===== src/rtl/my_type_arbiter_pkg.sv =====
// Shared types and helpers for the my_type_t channel arbiter.
//
// Contents:
//   my_mode_e   - mode field of a channel word
//   my_type_t   - channel word (mode + subtype)
//   arb_state_e - arbiter FSM state type, with ARB_IDLE / ARB_XFER constants
//   rr_pick     - round-robin winner search over up to MaxReq requesters
package my_type_arbiter_pkg;

  // Widest requester vector that rr_pick can scan.
  localparam int unsigned MaxReq = 16;

  typedef enum logic [1:0] {
    ModeCtrl = 2'd0,
    ModeData = 2'd1,
    ModeCfg  = 2'd2,
    ModeDbg  = 2'd3
  } my_mode_e;

  typedef struct packed {
    my_mode_e   mode;
    logic [5:0] subtype;
  } my_type_t;

  // Encoded as plain constants so the state vector stays a simple logic register.
  typedef logic [0:0] arb_state_e;
  localparam arb_state_e ARB_IDLE = 1'b0;
  localparam arb_state_e ARB_XFER = 1'b1;

  // Returns the first set bit of req scanning upward from last+1 and wrapping at nb_req.
  // When nothing is requesting the result is last; callers qualify with |req.
  function automatic logic [3:0] rr_pick(input logic [MaxReq-1:0] req,
                                         input logic [3:0]        last,
                                         input int unsigned       nb_req);
    logic [4:0] idx;
    rr_pick = last;
    // Walk from the farthest candidate down so the nearest one is written last and wins.
    for (int unsigned k = MaxReq; k >= 1; k--) begin
      if (k <= nb_req) begin
        idx = 5'(last) + 5'(k);
        if (32'(idx) >= nb_req) begin
          idx = idx - 5'(nb_req);
        end
        if (req[idx[3:0]]) begin
          rr_pick = idx[3:0];
        end
      end
    end
  endfunction

endpackage


===== src/rtl/my_type_arbiter_if.sv =====
// Handshake bundle between NB_REQ producers, the arbiter and the single consumer.
//
// Signals:
//   req_valid/req_data/req_last  producer words, one lane per requester
//   req_ready                    per-lane accept (valid && ready transfers a word)
//   out_valid/out_data/out_last  registered output word to the consumer
//   out_src                      requester index that produced out_data
//   out_ready                    consumer back-pressure
// Modports:
//   master - producers and consumer (drives requests and out_ready)
//   slave  - the arbiter
interface my_type_arbiter_if
  import my_type_arbiter_pkg::*;
#(
  parameter int unsigned NB_REQ = 4
);

  localparam int unsigned SRC_W = $clog2(NB_REQ);

  logic     [NB_REQ-1:0] req_valid;
  my_type_t [NB_REQ-1:0] req_data;
  logic     [NB_REQ-1:0] req_last;
  logic     [NB_REQ-1:0] req_ready;

  logic                  out_valid;
  my_type_t              out_data;
  logic                  out_last;
  logic     [SRC_W-1:0]  out_src;
  logic                  out_ready;

  modport master (
    output req_valid, req_data, req_last, out_ready,
    input  req_ready, out_valid, out_data, out_last, out_src
  );

  modport slave (
    input  req_valid, req_data, req_last, out_ready,
    output req_ready, out_valid, out_data, out_last, out_src
  );

endinterface


===== src/rtl/my_type_arb_rr_pick.sv =====
// Combinational round-robin picker.
//
// Ports:
//   req_i   [NB_REQ]  request vector
//   last_i  [SRC_W]   index granted most recently; search starts just above it
//   pick_o  [SRC_W]   winning index (meaningful only when |req_i)
module my_type_arb_rr_pick
  import my_type_arbiter_pkg::*;
#(
  parameter int unsigned NB_REQ = 4,
  localparam int unsigned SRC_W = $clog2(NB_REQ)
) (
  input  logic [NB_REQ-1:0] req_i,
  input  logic [SRC_W-1:0]  last_i,
  output logic [SRC_W-1:0]  pick_o
);

  logic [MaxReq-1:0] req_ext;

  assign req_ext = MaxReq'(req_i);
  assign pick_o  = SRC_W'(rr_pick(req_ext, 4'(last_i), NB_REQ));

endmodule


===== src/rtl/my_type_arbiter.sv =====
// Round-robin arbiter and burst scheduler sharing one my_type_t channel between
// NB_REQ requesters. One requester is granted per burst; its words pass through a
// registered output stage. A burst ends on req_last or after BURST_MAX beats, after
// which one idle cycle is spent re-arbitrating.
//
// Ports:
//   clk               clock
//   rst               asynchronous active-high reset
//   bus_io            my_type_arbiter_if.slave (requester lanes + output channel)
//   busy_o            FSM not idle or an output word is still pending
//   stat_clr_i        clear all grant counters            (MY_TYPE_ARB_STATS_EN only)
//   stat_grant_cnt_o  saturating grants per requester     (MY_TYPE_ARB_STATS_EN only)
//
// Configuration:
//   MY_TYPE_ARB_STATS_EN - when defined, adds the CNT_W parameter, the stat ports and
//                          the per-requester grant counters. Otherwise they are absent.
module my_type_arbiter
  import my_type_arbiter_pkg::*;
#(
  parameter int unsigned NB_REQ    = 4,
  parameter int unsigned BURST_MAX = 8
`ifdef MY_TYPE_ARB_STATS_EN
  ,
  parameter int unsigned CNT_W     = 16
`endif
) (
  input  logic                        clk,
  input  logic                        rst,
  my_type_arbiter_if.slave            bus_io,
  output logic                        busy_o
`ifdef MY_TYPE_ARB_STATS_EN
  ,
  input  logic                        stat_clr_i,
  output logic [NB_REQ-1:0][CNT_W-1:0] stat_grant_cnt_o
`endif
);

  localparam int unsigned SRC_W  = $clog2(NB_REQ);
  localparam int unsigned BEAT_W = (BURST_MAX > 1) ? $clog2(BURST_MAX) : 1;

  arb_state_e        state_q, state_d;
  logic [SRC_W-1:0]  grant_q, grant_d;
  logic [SRC_W-1:0]  last_grant_q, last_grant_d;
  logic [BEAT_W-1:0] beat_cnt_q, beat_cnt_d;

  logic              out_valid_q, out_valid_d;
  my_type_t          out_data_q, out_data_d;
  logic              out_last_q, out_last_d;
  logic [SRC_W-1:0]  out_src_q, out_src_d;

  logic [NB_REQ-1:0] req_ready;
  logic [SRC_W-1:0]  pick;
  logic              arb_start;
  logic              accept;
  logic              burst_end;

  my_type_arb_rr_pick #(
    .NB_REQ (NB_REQ)
  ) u_rr_pick (
    .req_i  (bus_io.req_valid),
    .last_i (last_grant_q),
    .pick_o (pick)
  );

  // Handshake decode. Only the granted lane can be ready, and only when the output
  // register is empty or draining this cycle.
  always_comb begin
    req_ready = '0;
    if (state_q == ARB_XFER) begin
      req_ready[grant_q] = !out_valid_q || bus_io.out_ready;
    end
    arb_start = (state_q == ARB_IDLE) && (|bus_io.req_valid);
    accept    = (state_q == ARB_XFER) && bus_io.req_valid[grant_q] && req_ready[grant_q];
    // Forced cut on the BURST_MAX-th beat; it does not touch out_last.
    burst_end = accept &&
                (bus_io.req_last[grant_q] || (beat_cnt_q == BEAT_W'(BURST_MAX - 1)));
  end

  // FSM next state.
  always_comb begin
    state_d      = state_q;
    grant_d      = grant_q;
    last_grant_d = last_grant_q;
    beat_cnt_d   = beat_cnt_q;
    case (state_q)
      ARB_IDLE: begin
        if (arb_start) begin
          state_d = ARB_XFER;
          grant_d = pick;
        end
      end
      ARB_XFER: begin
        if (burst_end) begin
          state_d      = ARB_IDLE;
          last_grant_d = grant_q;
          beat_cnt_d   = '0;
        end else if (accept) begin
          beat_cnt_d = beat_cnt_q + 1'b1;
        end
      end
      default: begin
        state_d = ARB_IDLE;
      end
    endcase
  end

  // Output register: load on accept, otherwise empty out once the consumer takes it.
  always_comb begin
    out_valid_d = out_valid_q;
    out_data_d  = out_data_q;
    out_last_d  = out_last_q;
    out_src_d   = out_src_q;
    if (accept) begin
      out_valid_d = 1'b1;
      out_data_d  = bus_io.req_data[grant_q];
      out_last_d  = bus_io.req_last[grant_q];
      out_src_d   = grant_q;
    end else if (bus_io.out_ready) begin
      out_valid_d = 1'b0;
    end
  end

  always_ff @(posedge clk or posedge rst) begin
    if (rst) begin
      state_q      <= ARB_IDLE;
      grant_q      <= '0;
      // Starting from the top index makes requester 0 the first winner.
      last_grant_q <= SRC_W'(NB_REQ - 1);
      beat_cnt_q   <= '0;
      out_valid_q  <= 1'b0;
      out_data_q   <= '0;
      out_last_q   <= 1'b0;
      out_src_q    <= '0;
    end else begin
      state_q      <= state_d;
      grant_q      <= grant_d;
      last_grant_q <= last_grant_d;
      beat_cnt_q   <= beat_cnt_d;
      out_valid_q  <= out_valid_d;
      out_data_q   <= out_data_d;
      out_last_q   <= out_last_d;
      out_src_q    <= out_src_d;
    end
  end

  assign bus_io.req_ready = req_ready;
  assign bus_io.out_valid = out_valid_q;
  assign bus_io.out_data  = out_data_q;
  assign bus_io.out_last  = out_last_q;
  assign bus_io.out_src   = out_src_q;
  assign busy_o           = (state_q != ARB_IDLE) || out_valid_q;

`ifdef MY_TYPE_ARB_STATS_EN
  logic [NB_REQ-1:0][CNT_W-1:0] stat_cnt_q, stat_cnt_d;

  // Counts IDLE->XFER grants per winner; saturates, and a clear beats a same-cycle grant.
  always_comb begin
    stat_cnt_d = stat_cnt_q;
    if (stat_clr_i) begin
      stat_cnt_d = '0;
    end else if (arb_start && (stat_cnt_q[pick] != {CNT_W{1'b1}})) begin
      stat_cnt_d[pick] = stat_cnt_q[pick] + CNT_W'(1);
    end
  end

  always_ff @(posedge clk or posedge rst) begin
    if (rst) begin
      stat_cnt_q <= '0;
    end else begin
      stat_cnt_q <= stat_cnt_d;
    end
  end

  assign stat_grant_cnt_o = stat_cnt_q;
`endif

endmodule


===== src/flat_wrapper.sv =====
// flat-port wrapper written by rule: the top's interface ports become plain ports
module my_type_arbiter_flat import my_type_arbiter_pkg::*;
#(
  parameter int unsigned NB_REQ    = 4,
  parameter int unsigned BURST_MAX = 8

)
  (clk, rst, busy_o, bus_io_req_valid, bus_io_req_data, bus_io_req_last, bus_io_out_ready, bus_io_req_ready, bus_io_out_valid, bus_io_out_data, bus_io_out_last, bus_io_out_src);
  my_type_arbiter_if #(.NB_REQ(NB_REQ)) bus_io_i ();
  input  logic clk;
  input  logic rst;
  output logic busy_o;
  input wire logic [$bits(bus_io_i.req_valid)-1:0] bus_io_req_valid;
  input wire logic [$bits(bus_io_i.req_data)-1:0] bus_io_req_data;
  input wire logic [$bits(bus_io_i.req_last)-1:0] bus_io_req_last;
  input wire logic [$bits(bus_io_i.out_ready)-1:0] bus_io_out_ready;
  output wire logic [$bits(bus_io_i.req_ready)-1:0] bus_io_req_ready;
  output wire logic [$bits(bus_io_i.out_valid)-1:0] bus_io_out_valid;
  output wire logic [$bits(bus_io_i.out_data)-1:0] bus_io_out_data;
  output wire logic [$bits(bus_io_i.out_last)-1:0] bus_io_out_last;
  output wire logic [$bits(bus_io_i.out_src)-1:0] bus_io_out_src;
  assign bus_io_i.req_valid = bus_io_req_valid;
  assign bus_io_i.req_data = bus_io_req_data;
  assign bus_io_i.req_last = bus_io_req_last;
  assign bus_io_i.out_ready = bus_io_out_ready;
  assign bus_io_req_ready = bus_io_i.req_ready;
  assign bus_io_out_valid = bus_io_i.out_valid;
  assign bus_io_out_data = bus_io_i.out_data;
  assign bus_io_out_last = bus_io_i.out_last;
  assign bus_io_out_src = bus_io_i.out_src;
  my_type_arbiter #(.NB_REQ(NB_REQ), .BURST_MAX(BURST_MAX)) u_core (.clk(clk), .rst(rst), .bus_io(bus_io_i), .busy_o(busy_o));
endmodule

===== config.mk =====
export PLATFORM = asap7
export DESIGN_NAME = my_type_arbiter_flat
export DESIGN_NICKNAME = d
export VERILOG_FILES = /design/src/rtl/my_type_arbiter_pkg.sv /design/src/rtl/my_type_arbiter_if.sv /design/src/rtl/my_type_arb_rr_pick.sv /design/src/rtl/my_type_arbiter.sv /design/src/flat_wrapper.sv
export SDC_FILE = /design/constraint.sdc
export NUM_CORES = 1
export LEC_CHECK = 0
export BUFFER_PORTS_ARGS = -buffer_cell BUFx2_ASAP7_75t_R
export CORE_MARGIN = 3
export CORE_UTILIZATION = 37
export CORNER = BC
export CTS_CLUSTER_SIZE = 14
export DETAILED_ROUTE_END_ITERATION = 8
export MAX_ROUTING_LAYER = M5
export SLEW_MARGIN = 20
export SYNTH_ARGS = -nofsm -noshare
export SYNTH_HDL_FRONTEND = slang
export SYNTH_SLANG_ARGS = --single-unit

===== constraint.sdc =====
# times in ps, capacitances in fF
create_clock -name clk -period 230 [get_ports clk]
set_input_delay 0 -clock clk [delete_from_list [all_inputs] [get_ports clk]]
set_output_delay 0 -clock clk [all_outputs]
set_load 5 [all_outputs]

After elaboration in Yosys (flattened, before gate mapping)
Index checks and enable logic that the tools add are counted.

storage, ports and cells
  register bits after elaboration = 20
  latch bits = 0
  bits in writable memories = 0
  bits in read-only memories = 0
  output and inout port bits = 17
  logic and storage cells = 80
  memories = 0

cells by class
  add/sub/neg operators = 9
  multiply operators = 0
  div/mod/pow operators = 0
  $lt $le $gt $ge = 10
  equality and inequality tests = 1
  shift operators = 0
  muxes and demuxes = 34
  bitwise logic cells = 2
  reduce and logical (&&, ||, !) cells = 15

operators by type and width
  operator                                                                             count
  4-bit by 5-bit < comparator with 1-bit output, second input constant                 4
  4-bit two-way mux                                                                    5
  1-bit binary-select mux with 4-bit select                                            4
  8-bit binary-select mux with 2-bit select                                            1
  1-bit two-way mux                                                                    12
  3-bit by 3-bit subtractor with 4-bit output, second input constant                   3
  3-bit greater-or-equal comparator, second input constant                             3
  2-bit two-way mux                                                                    4
  8-bit two-way mux                                                                    1
  2-bit by 2-bit adder with 3-bit output, second input constant                        2
  1-bit binary-select mux with 2-bit select                                            3
  3-bit two-way mux                                                                    2
  2-bit AND reduction                                                                  3
  1-bit logical AND                                                                    5
  2-bit by 3-bit adder with 4-bit output, second input constant                        1
  4-bit bitwise AND                                                                    1
  4-bit by 3-bit greater-or-equal comparator with 1-bit output, second input constant  1
  2-bit nonzero test                                                                   2
  4-bit OR reduction                                                                   1
  4-bit by 3-bit subtractor with 4-bit output, second input constant                   1
  2-bit by 1-bit adder with 3-bit output, second input constant                        1
  3-bit by 1-bit adder with 3-bit output, second input constant                        1
  3-bit == test, second input constant                                                 1
  1-bit logical OR                                                                     3
  6 further kinds                                                                      6

Depth between registers and ports, before layout
Gate-level depths: netlist of the first run.

  word-level depth = 12
  gate-level depth with buffers = 7
  gate-level depth less buffers = 4

Modules after synthesis
Synthesis of the first run repeated with hierarchy kept, for this count alone.

unflattened totals
  cell total of the unflattened synthesis = 182
  area total of the unflattened synthesis = 21.331 um2

modules (own cells, without submodules)
  module               times used  cells an instance  area each (um2)  seq. area each (um2)
  my_type_arbiter      1           168                20.033           7.582
  my_type_arb_rr_pick  1           14                 1.298            0.000

Worst setup path before layout of the first run
OpenSTA, ideal clock, no wires.

  path type = reg2reg
  from = reg u_core.grant_q[0]
  to = reg u_core.beat_cnt_q[1]
  library setup time = 5.9 ps
  data arrival time = 177.2 ps
  path slack = 46.8 ps
  cell stages (with the launch flop) = 6
  path buffers = 1
  clock period less this slack = 183.2 ps
  cells stage by stage = DFFASRHQNx1 -> INVx2 -> OA211x2 -> BUFx6f -> OR5x1 -> OA211x2

between the ends
  longest elaborated chain between the ends = 12

ends and longest elaborated chain
  item                                                                                                                                                 RTL line                source
  from (decl)                                                                                                                                          my_type_arbiter.sv:42   logic [SRC_W-1:0] grant_q, grant_d;
  from (signal assigned)                                                                                                                               my_type_arbiter.sv:136  grant_q <= grant_d;
  2-bit by 3-bit < comparator with 1-bit output (not written as such) or 2-bit by 1-bit greater-or-equal comparator with 1-bit output (tied branches)  my_type_arbiter.sv:70   req_ready[grant_q] = !out_valid_q || bus_io.out_ready;
  1-bit logical AND (not written as such)                                                                                                              my_type_arbiter.sv:70
  1-bit two-way mux (not written as such)                                                                                                              my_type_arbiter.sv:70
  1-bit demux with 2-bit select                                                                                                                        my_type_arbiter.sv:70
  4-bit bitwise AND (no line)                                                                                                                          n/a
  4-bit two-way mux                                                                                                                                    my_type_arbiter.sv:69   if (state_q == ARB_XFER) begin
  1-bit binary-select mux with 2-bit select                                                                                                            my_type_arbiter.sv:73   accept = (state_q == ARB_XFER) && bus_io.req_valid[grant_q] && req_ready[grant_q];
  1-bit two-way mux (not written as such)                                                                                                              my_type_arbiter.sv:73
  1-bit logical AND                                                                                                                                    my_type_arbiter.sv:73
  1-bit logical AND                                                                                                                                    my_type_arbiter.sv:75   burst_end = accept &&
  2-bit nonzero test (no line)                                                                                                                         n/a
  2-bit AND reduction (no line)                                                                                                                        n/a
  to (signal assigned)                                                                                                                                 my_type_arbiter.sv:138  beat_cnt_q <= beat_cnt_d;
  to (decl)                                                                                                                                            my_type_arbiter.sv:44   logic [BEAT_W-1:0] beat_cnt_q, beat_cnt_d;

Parallel ways exist; a longest one is shown, timed or not. The select of a mux whose other input is x is not followed.
A chain may end at the register's enable or synchronous reset.

Worst setup path in the final report of the first run
  from = reg u_core.grant_q[1]
  to = reg u_core.beat_cnt_q[1]

Same word-level chain as after synthesis.

==> metrics.cfg, run 1 <==
[pwr]
internal-power_mw = 0.605
power.total_mw = 1.15
swShare = 0.472
pwr-share-seq = 0.261
ir_worst_vdd_uv = 6510
power.clock.fraction = 0.050
pwr-share-comb = 0.690
power.density_nw_per_um2 = 38400
cellLeakagePower_nw = 14.3
p_switching_mw = 0.541

[timing]
hold_violations = 0
worst_pin_slew_ps = 66.1
fin_hold_ws_ps = 4.39
finalWorstSetupSlack_ps = 26.6
rsz0062_at_grt = false
max_freq_mhz = 4920
post-route-period-util = 0.884
final-setup-viol-count = 0
layout_min_cycle_time_ps = 203
fin_setup_tns_ps = 0
drv_slew = 0
max-slew-margin-rel = 0.793
clock_skew_ps = 2.52

[placed_design]
pre_cts_slack_ps = 26.4
post-place-cells = 314
place_area_um2 = 29.3
dp_hpwl_um = 550
portBuffers = 59
gp_congestion = 0.544

[cts]
h-tree-depth = 1
cts_root_buf = BUFx2
cts_setup_buffers = 0
clock_tree.buffer_depth = 2
cts_tree = done
worstSkewPairLatency_ps = 33
numCtsBuffers = 3
cts.sinks = 20
clk_pin_slew_worst_paths_ps = 25

[flow_run]
maxCapViolCount = 0

[synth]
synth_cell_type_count = 29
syn_inst = 188
synth_top_area_frac = 0.325
avgSynthCellArea_um2 = 0.124
synthTopCellsByArea = DFFASRHQNx1, OA211x2, NAND2x1
synth-async-reset-ratio = 1.00
ys_warn_count = 1
synth_area_um2 = 23.3
synth_top_area_cell = DFFASRHQNx1
synth_ff_type = DFFASRHQNx1
seq_area_frac_synth = 0.325
ys_ff_latch = 20

[floorplanning]
std_cell_rows = 28
die_y_um = 13.9
die_x_um = 13.9
ios = 60
start_util = 0.391
die_area_um2 = 194
core_um2 = 59.6

[critical_path]
start_kind = register
worstPathCellList = BUFx6f > NAND2x1 > OA211x2 > OR5x1 > OA211x2
critPathMaxStageDelay_ps = 55
critPathArrivalTime_ps = 233
cp_slowest_cell = DFFASRHQNx1
cpMostUsedCell = OA211x2
worstSetupPathType = reg2reg
cp.required_ps = 260
crit_path_end_kind = register
cp_max_fo = 40

[routing]
vias = 1989
vias_per_cell = 6.18
wirelength_um = 642
first_pass_iters = 4
drt_iter0_markers = 39
post_drt_wl_per_cell_um = 1.99
drc = 0
final_antenna_net_count = 0

[cells_and_area]
utilization = 0.501
postLayoutCellArea_um2 = 29.9
area_growth_pct = 28.2
multi_input_area_um2 = 12.4
drive_gt1_frac = 0.432
num_antenna_cells = 0
layout.area.seq_um2 = 7.58
fin_cells = 322
nFillCells = 368
nNetsFinal = 311

[hold_path]
hold_path_class = in2async

[global_routing]
grt-ovfl-total = 0
globalRouteTotalUtil = 0.0514
grt_first_pass_wirelength_um = 982
grt_max_degree = 41
grt_pass1_vias = 1821

[outcome]
outcome = complete, no violations

[layout by cell type (no fill, tap or decap), drive strengths merged, types with 4 or more instances in the layout]
| master | synthesis | routed |
|---|---|---|
| AND3 | 6 | 6 |
| OA211 | 21 | 21 |
| TIEHI | 1 | 20 |
| OA21 | 4 | 4 |
| OR3 | 6 | 6 |
| BUF | 15 | 74 |
| NAND2 | 21 | 21 |
| INV | 40 | 40 |
| OR5 | 10 | 10 |
| OAI21 | 12 | 12 |
| DFFASRHQN | 20 | 20 |
| AND2 | 6 | 6 |
[cell usage after synthesis, types with 4 or more instances]
library cell,instances
AND2x2,6
OAI21x1,12
NAND2x1,21
OA21x2,4
AND3x1,6
OA211x2,21
OR3x1,6
INVx1,38
DFFASRHQNx1,20
BUFx2,10
OR5x1,10
[power by group through the flow]
stage | registers (mW) | clock network (mW) | logic [mW]
2_1_floorplan | 0.281 | 0 | 0.710
3_3_place_gp | 0.302 | 0 | 0.791
3_5_place_dp | 0.303 | 0 | 0.793
4_1_cts | 0.299 | 0.0577 | 0.795
5_1_grt | 0.305 | 0.0611 | 0.828
6_report | 0.299 | 0.0567 | 0.790
[area by class of cell]
class	instances	share of cell area
Clock buffer	3	0.00732
Inverter	40	0.0596
Multi-Input combinational cell	112	0.417
Sequential cell	20	0.254
Tap cell	56	0.0547
Tie cell	20	0.0293
Timing Repair Buffer	71	0.179
[state kept, by name, indices dropped and copies added, names as in the netlist]
name and cells:
u_core.bus_io.out_data 8, u_core.beat_cnt_q 3, u_core.bus_io.out_src 2, u_core.grant_q 2, u_core.last_grant_q 2, u_core.bus_io.out_last 1
u_core.bus_io.out_valid 1, u_core.state_q 1
[repair_timing]
action | CTS | global route
hold buffers | 4 | 1
endpoints found under the setup margin | 0 | 0
hold endpoints to repair | 21 | 1
gates resized for setup | 0 | 0
[layer usage]
| layer | part of all wire | routed length [um] | up-vias | global-route usage |
|---|---|---|---|---|
| M2 | 0.34 | 217 | 1046 | 0.0763 |
| M5 | 0.13 | 84 | 0 | 0.0305 |
| M6 | 0 | 0 | 0 | - |
| M4 | 0.11 | 68 | 55 | 0.0189 |
| M3 | 0.42 | 272 | 106 | 0.0699 |
| M7 | 0 | 0 | - | - |
| M1 | - | - | 782 | - |
[worst max-delay path: cells and delay by family (launching register included)]
family / cells / cell delay [ps]
buf+inv: 1 / 29
flops: 1 / 55
simple gates: 2 / 50
compound gates: 2 / 64
[logic make-up (layout without fill, tap and decap cells)]
family | after synthesis | after routing | share of synthesized area
other cells | 1 | 20 | 0.00188
buf+inv | 55 | 114 | 0.139
flops | 20 | 20 | 0.325
simple gates | 59 | 59 | 0.237
compound gates | 53 | 53 | 0.297
[path summary, 6_finish.rpt]
kind / to / slack [ps] / from / cells after the start
worst min register to register: u_core.bus_io.out_last$_DFFE_PP0P_ / 38 / u_core.bus_io.out_last$_DFFE_PP0P_ / 1
worst max register to register: u_core.beat_cnt_q[1]$_DFFE_PP0P_ / 27 / u_core.grant_q[1]$_DFFE_PP0P_ / 5
worst max-delay path: u_core.beat_cnt_q[1]$_DFFE_PP0P_ / 27 / u_core.grant_q[1]$_DFFE_PP0P_ / 5
worst min-delay path: u_core.bus_io.out_data[7]$_DFFE_PP0P_ / 4 / rst / 5
min in group clk: u_core.bus_io.out_data[6]$_DFFE_PP0P_ / 4 / bus_io_req_data[14] / 5
max in group asynchronous: u_core.last_grant_q[1]$_DFFE_PP1P_ / 191 / rst / 5
No activity file was read; power rests on OpenSTA's default activity.
==> inputs of run 2 (changes only) <==
- BUFFER_PORTS_ARGS: -buffer_cell BUFx2_ASAP7_75t_R -> unset
- DONT_BUFFER_PORTS: unset -> 1
==> metrics.cfg, run 2 (same netlist as run 1, synthesis figures left out) <==
[cts]
clk_pin_slew_worst_paths_ps = 28  ; +3 ps
worstSkewPairLatency_ps = 36  ; +3 ps
cts_root_buf = BUFx2
cts_tree = done
cts_resized = 0  ; unchanged
cts.sinks = 20  ; unchanged
h-tree-depth = 1  ; unchanged
numCtsBuffers = 3  ; unchanged
clock_tree.buffer_depth = 2  ; unchanged
cts_setup_buffers = 0  ; unchanged

[global_routing]
grt_first_pass_wirelength_um = 991  ; +0.92%
m4_usage = 0.0205  ; +0.00163
grt-ovfl-total = 0  ; unchanged
grt-busiest-layer = M2
grtUsagem3 = 0.0682  ; -0.00169
globalRouteTotalUtil = 0.0524  ; +0.000988
grt_pass1_vias = 1788  ; -1.8%
grt_max_degree = 35  ; -15%
grt.m2_usage = 0.0767  ; +0.000447

[floorplanning]
ios = 60  ; unchanged
core_um2 = 59.6  ; unchanged
die_x_um = 13.9  ; unchanged
die_area_um2 = 194  ; unchanged
die_y_um = 13.9  ; unchanged
start_util = 0.391  ; unchanged
std_cell_rows = 28  ; unchanged

[routing]
vias = 1962  ; -1.4%
vias_per_cell = 6.52  ; +5.5%
first_pass_iters = 4  ; unchanged
final_antenna_net_count = 0  ; unchanged
post_drt_wl_per_cell_um = 2.21  ; +11%
drt_iter0_markers = 100  ; +160%
drc = 0  ; unchanged
wirelength_um = 664  ; +3.4%

[critical_path]
cp.required_ps = 252  ; -8 ps
cp_slowest_cell = DFFASRHQNx1
worstSetupPathType = reg2reg
start_kind = register
worstPathCellList = INVx2 > AOI211x1 > BUFx3 > OR5x1 > BUFx2 > OAI21x1
cp_max_fo = 14  ; -65%
crit_buf_inv = 3  ; +2
critPathLaunch = u_core.grant_q[0]$_DFFE_PP0P_
critPathTopFamily = buffers and inverters
critPathArrivalTime_ps = 237  ; +4 ps
crit_path_end_kind = register
r2r_start = u_core.grant_q[0]$_DFFE_PP0P_
critPathMaxStageDelay_ps = 61  ; +6 ps

[hold_path]
hold_path_class = in2reg
hold_start = bus_io_req_data[4]

[cells_and_area]
final_common_cell = BUFx2
multi_input_area_um2 = 12.4  ; unchanged
num_antenna_cells = 0  ; unchanged
nFillCells = 326  ; -11%
area_growth_pct = 21.8
nNetsFinal = 289  ; -7.1%
largest_reg_flops = 8  ; unchanged
layout_common_cells = BUFx2, INVx1, NAND2x1, OA211x2
drive_gt1_frac = 0.384  ; -0.0487
postLayoutCellArea_um2 = 28.4  ; -4.9%
layout.area.seq_um2 = 7.58  ; unchanged

[placed_design]
dp_hpwl_um = 534  ; -2.8%
gp_congestion = 0.562  ; +3.3%
place_area_um2 = 25.0  ; -15%
portBuffers = 0  ; -100%

[timing]
fin_setup_tns_ps = 0  ; unchanged
final-setup-viol-count = 0  ; unchanged
worst_pin_slew_ps = 71.4  ; +5.34 ps
layout_min_cycle_time_ps = 215  ; +12.0 ps
max_freq_mhz = 4640  ; -5.6%
drv_slew = 0  ; unchanged
post-route-period-util = 0.936  ; +0.0521
clock_skew_ps = 4.12  ; +1.60 ps
rsz0062_at_grt = false
max-slew-margin-rel = 0.777  ; -0.0167
hold_violations = 0  ; unchanged

[pwr]
power.density_nw_per_um2 = 41800  ; +9.0%
ir_worst_vdd_uv = 5920  ; -9.1%
cellLeakagePower_nw = 13.7  ; -4.4%

[flow_run]
maxCapViolCount = 0  ; unchanged

[outcome]
outcome = complete, no violations

run 2: changes by cell type in the layout (fill, tap and decap cells not counted), sizes merged:
cell	before	now
BUF	74	53
run 2: final timing paths:
path	to	cells after the start	slack (ps)
setup / recovery	u_core.bus_io.out_data[1]$_DFFE_PP0P_	6	15
hold / removal	u_core.bus_io.out_data[4]$_DFFE_PP0P_	5	3
setup reg to reg	u_core.bus_io.out_data[1]$_DFFE_PP0P_	6	15
hold reg to reg	u_core.bus_io.out_data[0]$_DFFE_PP0P_	1	38
max in group asynchronous	u_core.last_grant_q[1]$_DFFE_PP1P_	5	184
min in group asynchronous	u_core.bus_io.out_data[6]$_DFFE_PP0P_	5	7
run 2: metrics by stage:
stage	total power, mW	hold WS, ps	std cells	setup slack, ps	utilization
after global routing	1.24	2.06	301	7.03	0.476
after detailed placement	1.03	8.30	256	26.0	0.420
after floorplan	0.991	12.4	207	46.8	-
final	1.19	2.50	301	14.7	0.476
after global placement	1.02	7.83	256	31.5	0.420
after CTS	1.19	1.07	301	18.3	0.476
run 2: where the power goes:
group	total, mW	leakage [nW]	switching [mW]	internal (mW)
clock network	0.0798	0.283	0.0425	0.0373
logic	0.807	11.0	0.436	0.371
registers	0.300	2.34	0.0705	0.230
total	1.19	13.7	0.549	0.638
run 2: per-layer routing:
metal | up-vias | wire length [um]
M7 | - | 0
M6 | 0 | 0
M5 | 0 | 98
M4 | 57 | 76
M3 | 129 | 266
M2 | 1037 | 222
M1 | 739 | -
run 2: tightest hold or removal path, delay by kind of cell:
family	cells	cell delay (ps)
buffers and inverters	1	12
and+or+nand+nor	2	18
AOI/OAI and AO/OA	2	21
run 2: cell type report:
type,count,share of cell area
tie,20,0.0308
tap,56,0.0575
inverter,40,0.0627
multi-input combinational,112,0.438
timing repair buffer,49,0.130
sequential,20,0.267
clock buffer,4,0.0139
run 2: what timing repair did:
item	in CTS	in global routing
hold buffers	41	0
endpoints found under the hold margin	34	0
endpoints found under the setup margin	0	0
==> inputs of run 3 (changes only) <==
- PLACE_DENSITY_LB_ADDON: unset -> 0.15
==> metrics.cfg, run 3 (same netlist as run 1, synthesis figures left out) <==
[routing]
first_pass_iters = 3  ; -1
wirelength_um = 674  ; +1.5%
vias = 1960  ; -0.10%
vias_per_cell = 6.51  ; -0.10%
final_antenna_net_count = 0  ; unchanged
drt_iter0_markers = 79  ; -21%
post_drt_wl_per_cell_um = 2.24  ; +1.5%
drc = 0  ; unchanged

[cts]
cts_tree = done
cts.sinks = 20  ; unchanged
worstSkewPairLatency_ps = 34  ; -2 ps
clock_tree.buffer_depth = 2  ; unchanged
h-tree-depth = 1  ; unchanged
numCtsBuffers = 3  ; unchanged
clk_pin_slew_worst_paths_ps = 26  ; -2 ps
cts_resized = 0  ; unchanged
cts_root_buf = BUFx2

[timing]
clock_skew_ps = 2.93  ; -1.20 ps
final-setup-viol-count = 0  ; unchanged
layout_min_cycle_time_ps = 213  ; -2.41 ps
max_freq_mhz = 4700  ; +1.1%
rsz0062_at_grt = false
drv_slew = 0  ; unchanged
finalWorstSetupSlack_ps = 17.1  ; +2.41 ps
fin_setup_tns_ps = 0  ; unchanged
hold_violations = 0  ; unchanged
worst_pin_slew_ps = 62.8  ; -8.60 ps
max-slew-margin-rel = 0.804  ; +0.0269
post-route-period-util = 0.926  ; -0.0105

[flow_run]
maxCapViolCount = 0  ; unchanged

[floorplanning]
start_util = 0.391  ; unchanged
core_um2 = 59.6  ; unchanged
die_x_um = 13.9  ; unchanged
ios = 60  ; unchanged
std_cell_rows = 28  ; unchanged
die_area_um2 = 194  ; unchanged
die_y_um = 13.9  ; unchanged

[pwr]
power.density_nw_per_um2 = 41600  ; -0.59%
ir_worst_vdd_uv = 6420  ; +8.6%
cellLeakagePower_nw = 13.7  ; +0.16%

[placed_design]
pre_cts_slack_ps = 20.5  ; -5.51 ps
post-place-cells = 254  ; -0.78%
dp_hpwl_um = 544  ; +1.7%
portBuffers = 0  ; unchanged
gp_congestion = 0.547  ; -2.5%

[cells_and_area]
final_common_cell = BUFx2
drive_gt1_frac = 0.384  ; unchanged
fin_cells = 301  ; unchanged
largest_reg_flops = 8  ; unchanged
utilization = 0.477  ; +0.000489
num_antenna_cells = 0  ; unchanged
area_growth_pct = 22.0
layout_common_cells = BUFx2, INVx1, NAND2x1, OA211x2
nNetsFinal = 289  ; unchanged

[critical_path]
worstSetupPathType = reg2reg
crit_path_end_kind = register
cp_max_fo = 38  ; +24
critPathArrivalTime_ps = 237  ; about the same
cp.required_ps = 254  ; +2 ps
start_kind = register
reg2reg_slack_ps = 17  ; +2 ps

[global_routing]
grt_first_pass_wirelength_um = 999  ; +0.81%
globalRouteTotalUtil = 0.0520  ; -0.000425
grt_pass1_vias = 1798  ; +0.56%
grt_max_degree = 39  ; +11%
grt-ovfl-total = 0  ; unchanged

[hold_path]
hold_path_class = in2reg

[outcome]
outcome = complete, no violations

==> run 3: cell count changes in the layout (fill, tap and decap cells not counted) <==
| cell | delta |
|---|---|
| BUFx6f | +1 |
| BUFx2 | +2 |
| BUFx3 | -3 |
==> run 3: per-layer routing <==
layer | up-vias | wire length, um | track usage
M5 | 0 | 66 | 0.0246
M7 | - | 0 | -
M3 | 143 | 276 | 0.0690
M4 | 43 | 88 | 0.0230
M2 | 1035 | 244 | 0.0811
M1 | 739 | - | -
M6 | 0 | 0 | -
==> run 3: power breakdown <==
group / internal [mW] / total (mW) / switching, mW
clock network: 0.0373 / 0.0787 / 0.0414
registers: 0.230 / 0.301 / 0.0709
logic: 0.367 / 0.802 / 0.435
total: 0.634 / 1.18 / 0.547
==> run 3: critical path, cell delays in order (launching register included) <==
cell,delay (ps)
DFFASRHQNx1,61
BUFx6f,31
NAND2x1,9
OA211x2,26
BUFx2,14
OR5x1,31
BUFx2,16
OAI21x1,5
==> run 3: area by class of cell <==
type                       instances  area [um^2]
clock buffer                       4        0.394
fill                             330         31.2
inverter                          40         1.78
multi-input combinational        112         12.4
sequential                        20         7.58
tap                               56         1.63
tie                               20        0.875
timing repair buffer              49         3.72
==> run 3: worst paths after layout <==
kind | from | end | depth (start not counted)
setup / recovery | u_core.grant_q[1]$_DFFE_PP0P_ | u_core.bus_io.out_data[5]$_DFFE_PP0P_ | 7
hold / removal | bus_io_req_valid[3] | u_core.grant_q[1]$_DFFE_PP0P_ | 3
setup reg to reg | u_core.grant_q[1]$_DFFE_PP0P_ | u_core.bus_io.out_data[5]$_DFFE_PP0P_ | 7
hold reg to reg | u_core.bus_io.out_last$_DFFE_PP0P_ | u_core.bus_io.out_last$_DFFE_PP0P_ | 1
max in group asynchronous | rst | u_core.beat_cnt_q[2]$_DFFE_PP0P_ | 7
min in group asynchronous | rst | u_core.last_grant_q[1]$_DFFE_PP1P_ | 6
==> run 3: per-stage QoR <==
step | hold WS (ps) | instance area [um^2] | total power, mW
after floorplan | 12.4 | 24.1 | 0.991
after global placement | 8.78 | 24.9 | 1.01
after detailed placement | 9.28 | 24.9 | 1.02
after CTS | 0.954 | 28.4 | 1.19
after global routing | 1.09 | 28.4 | 1.23
final | 1.32 | 28.4 | 1.18
==> run 3: timing repair <==
item	4_1_cts	5_1_grt
endpoints found under the hold margin	34	0
hold buffers	43	0
setup buffers	0	0
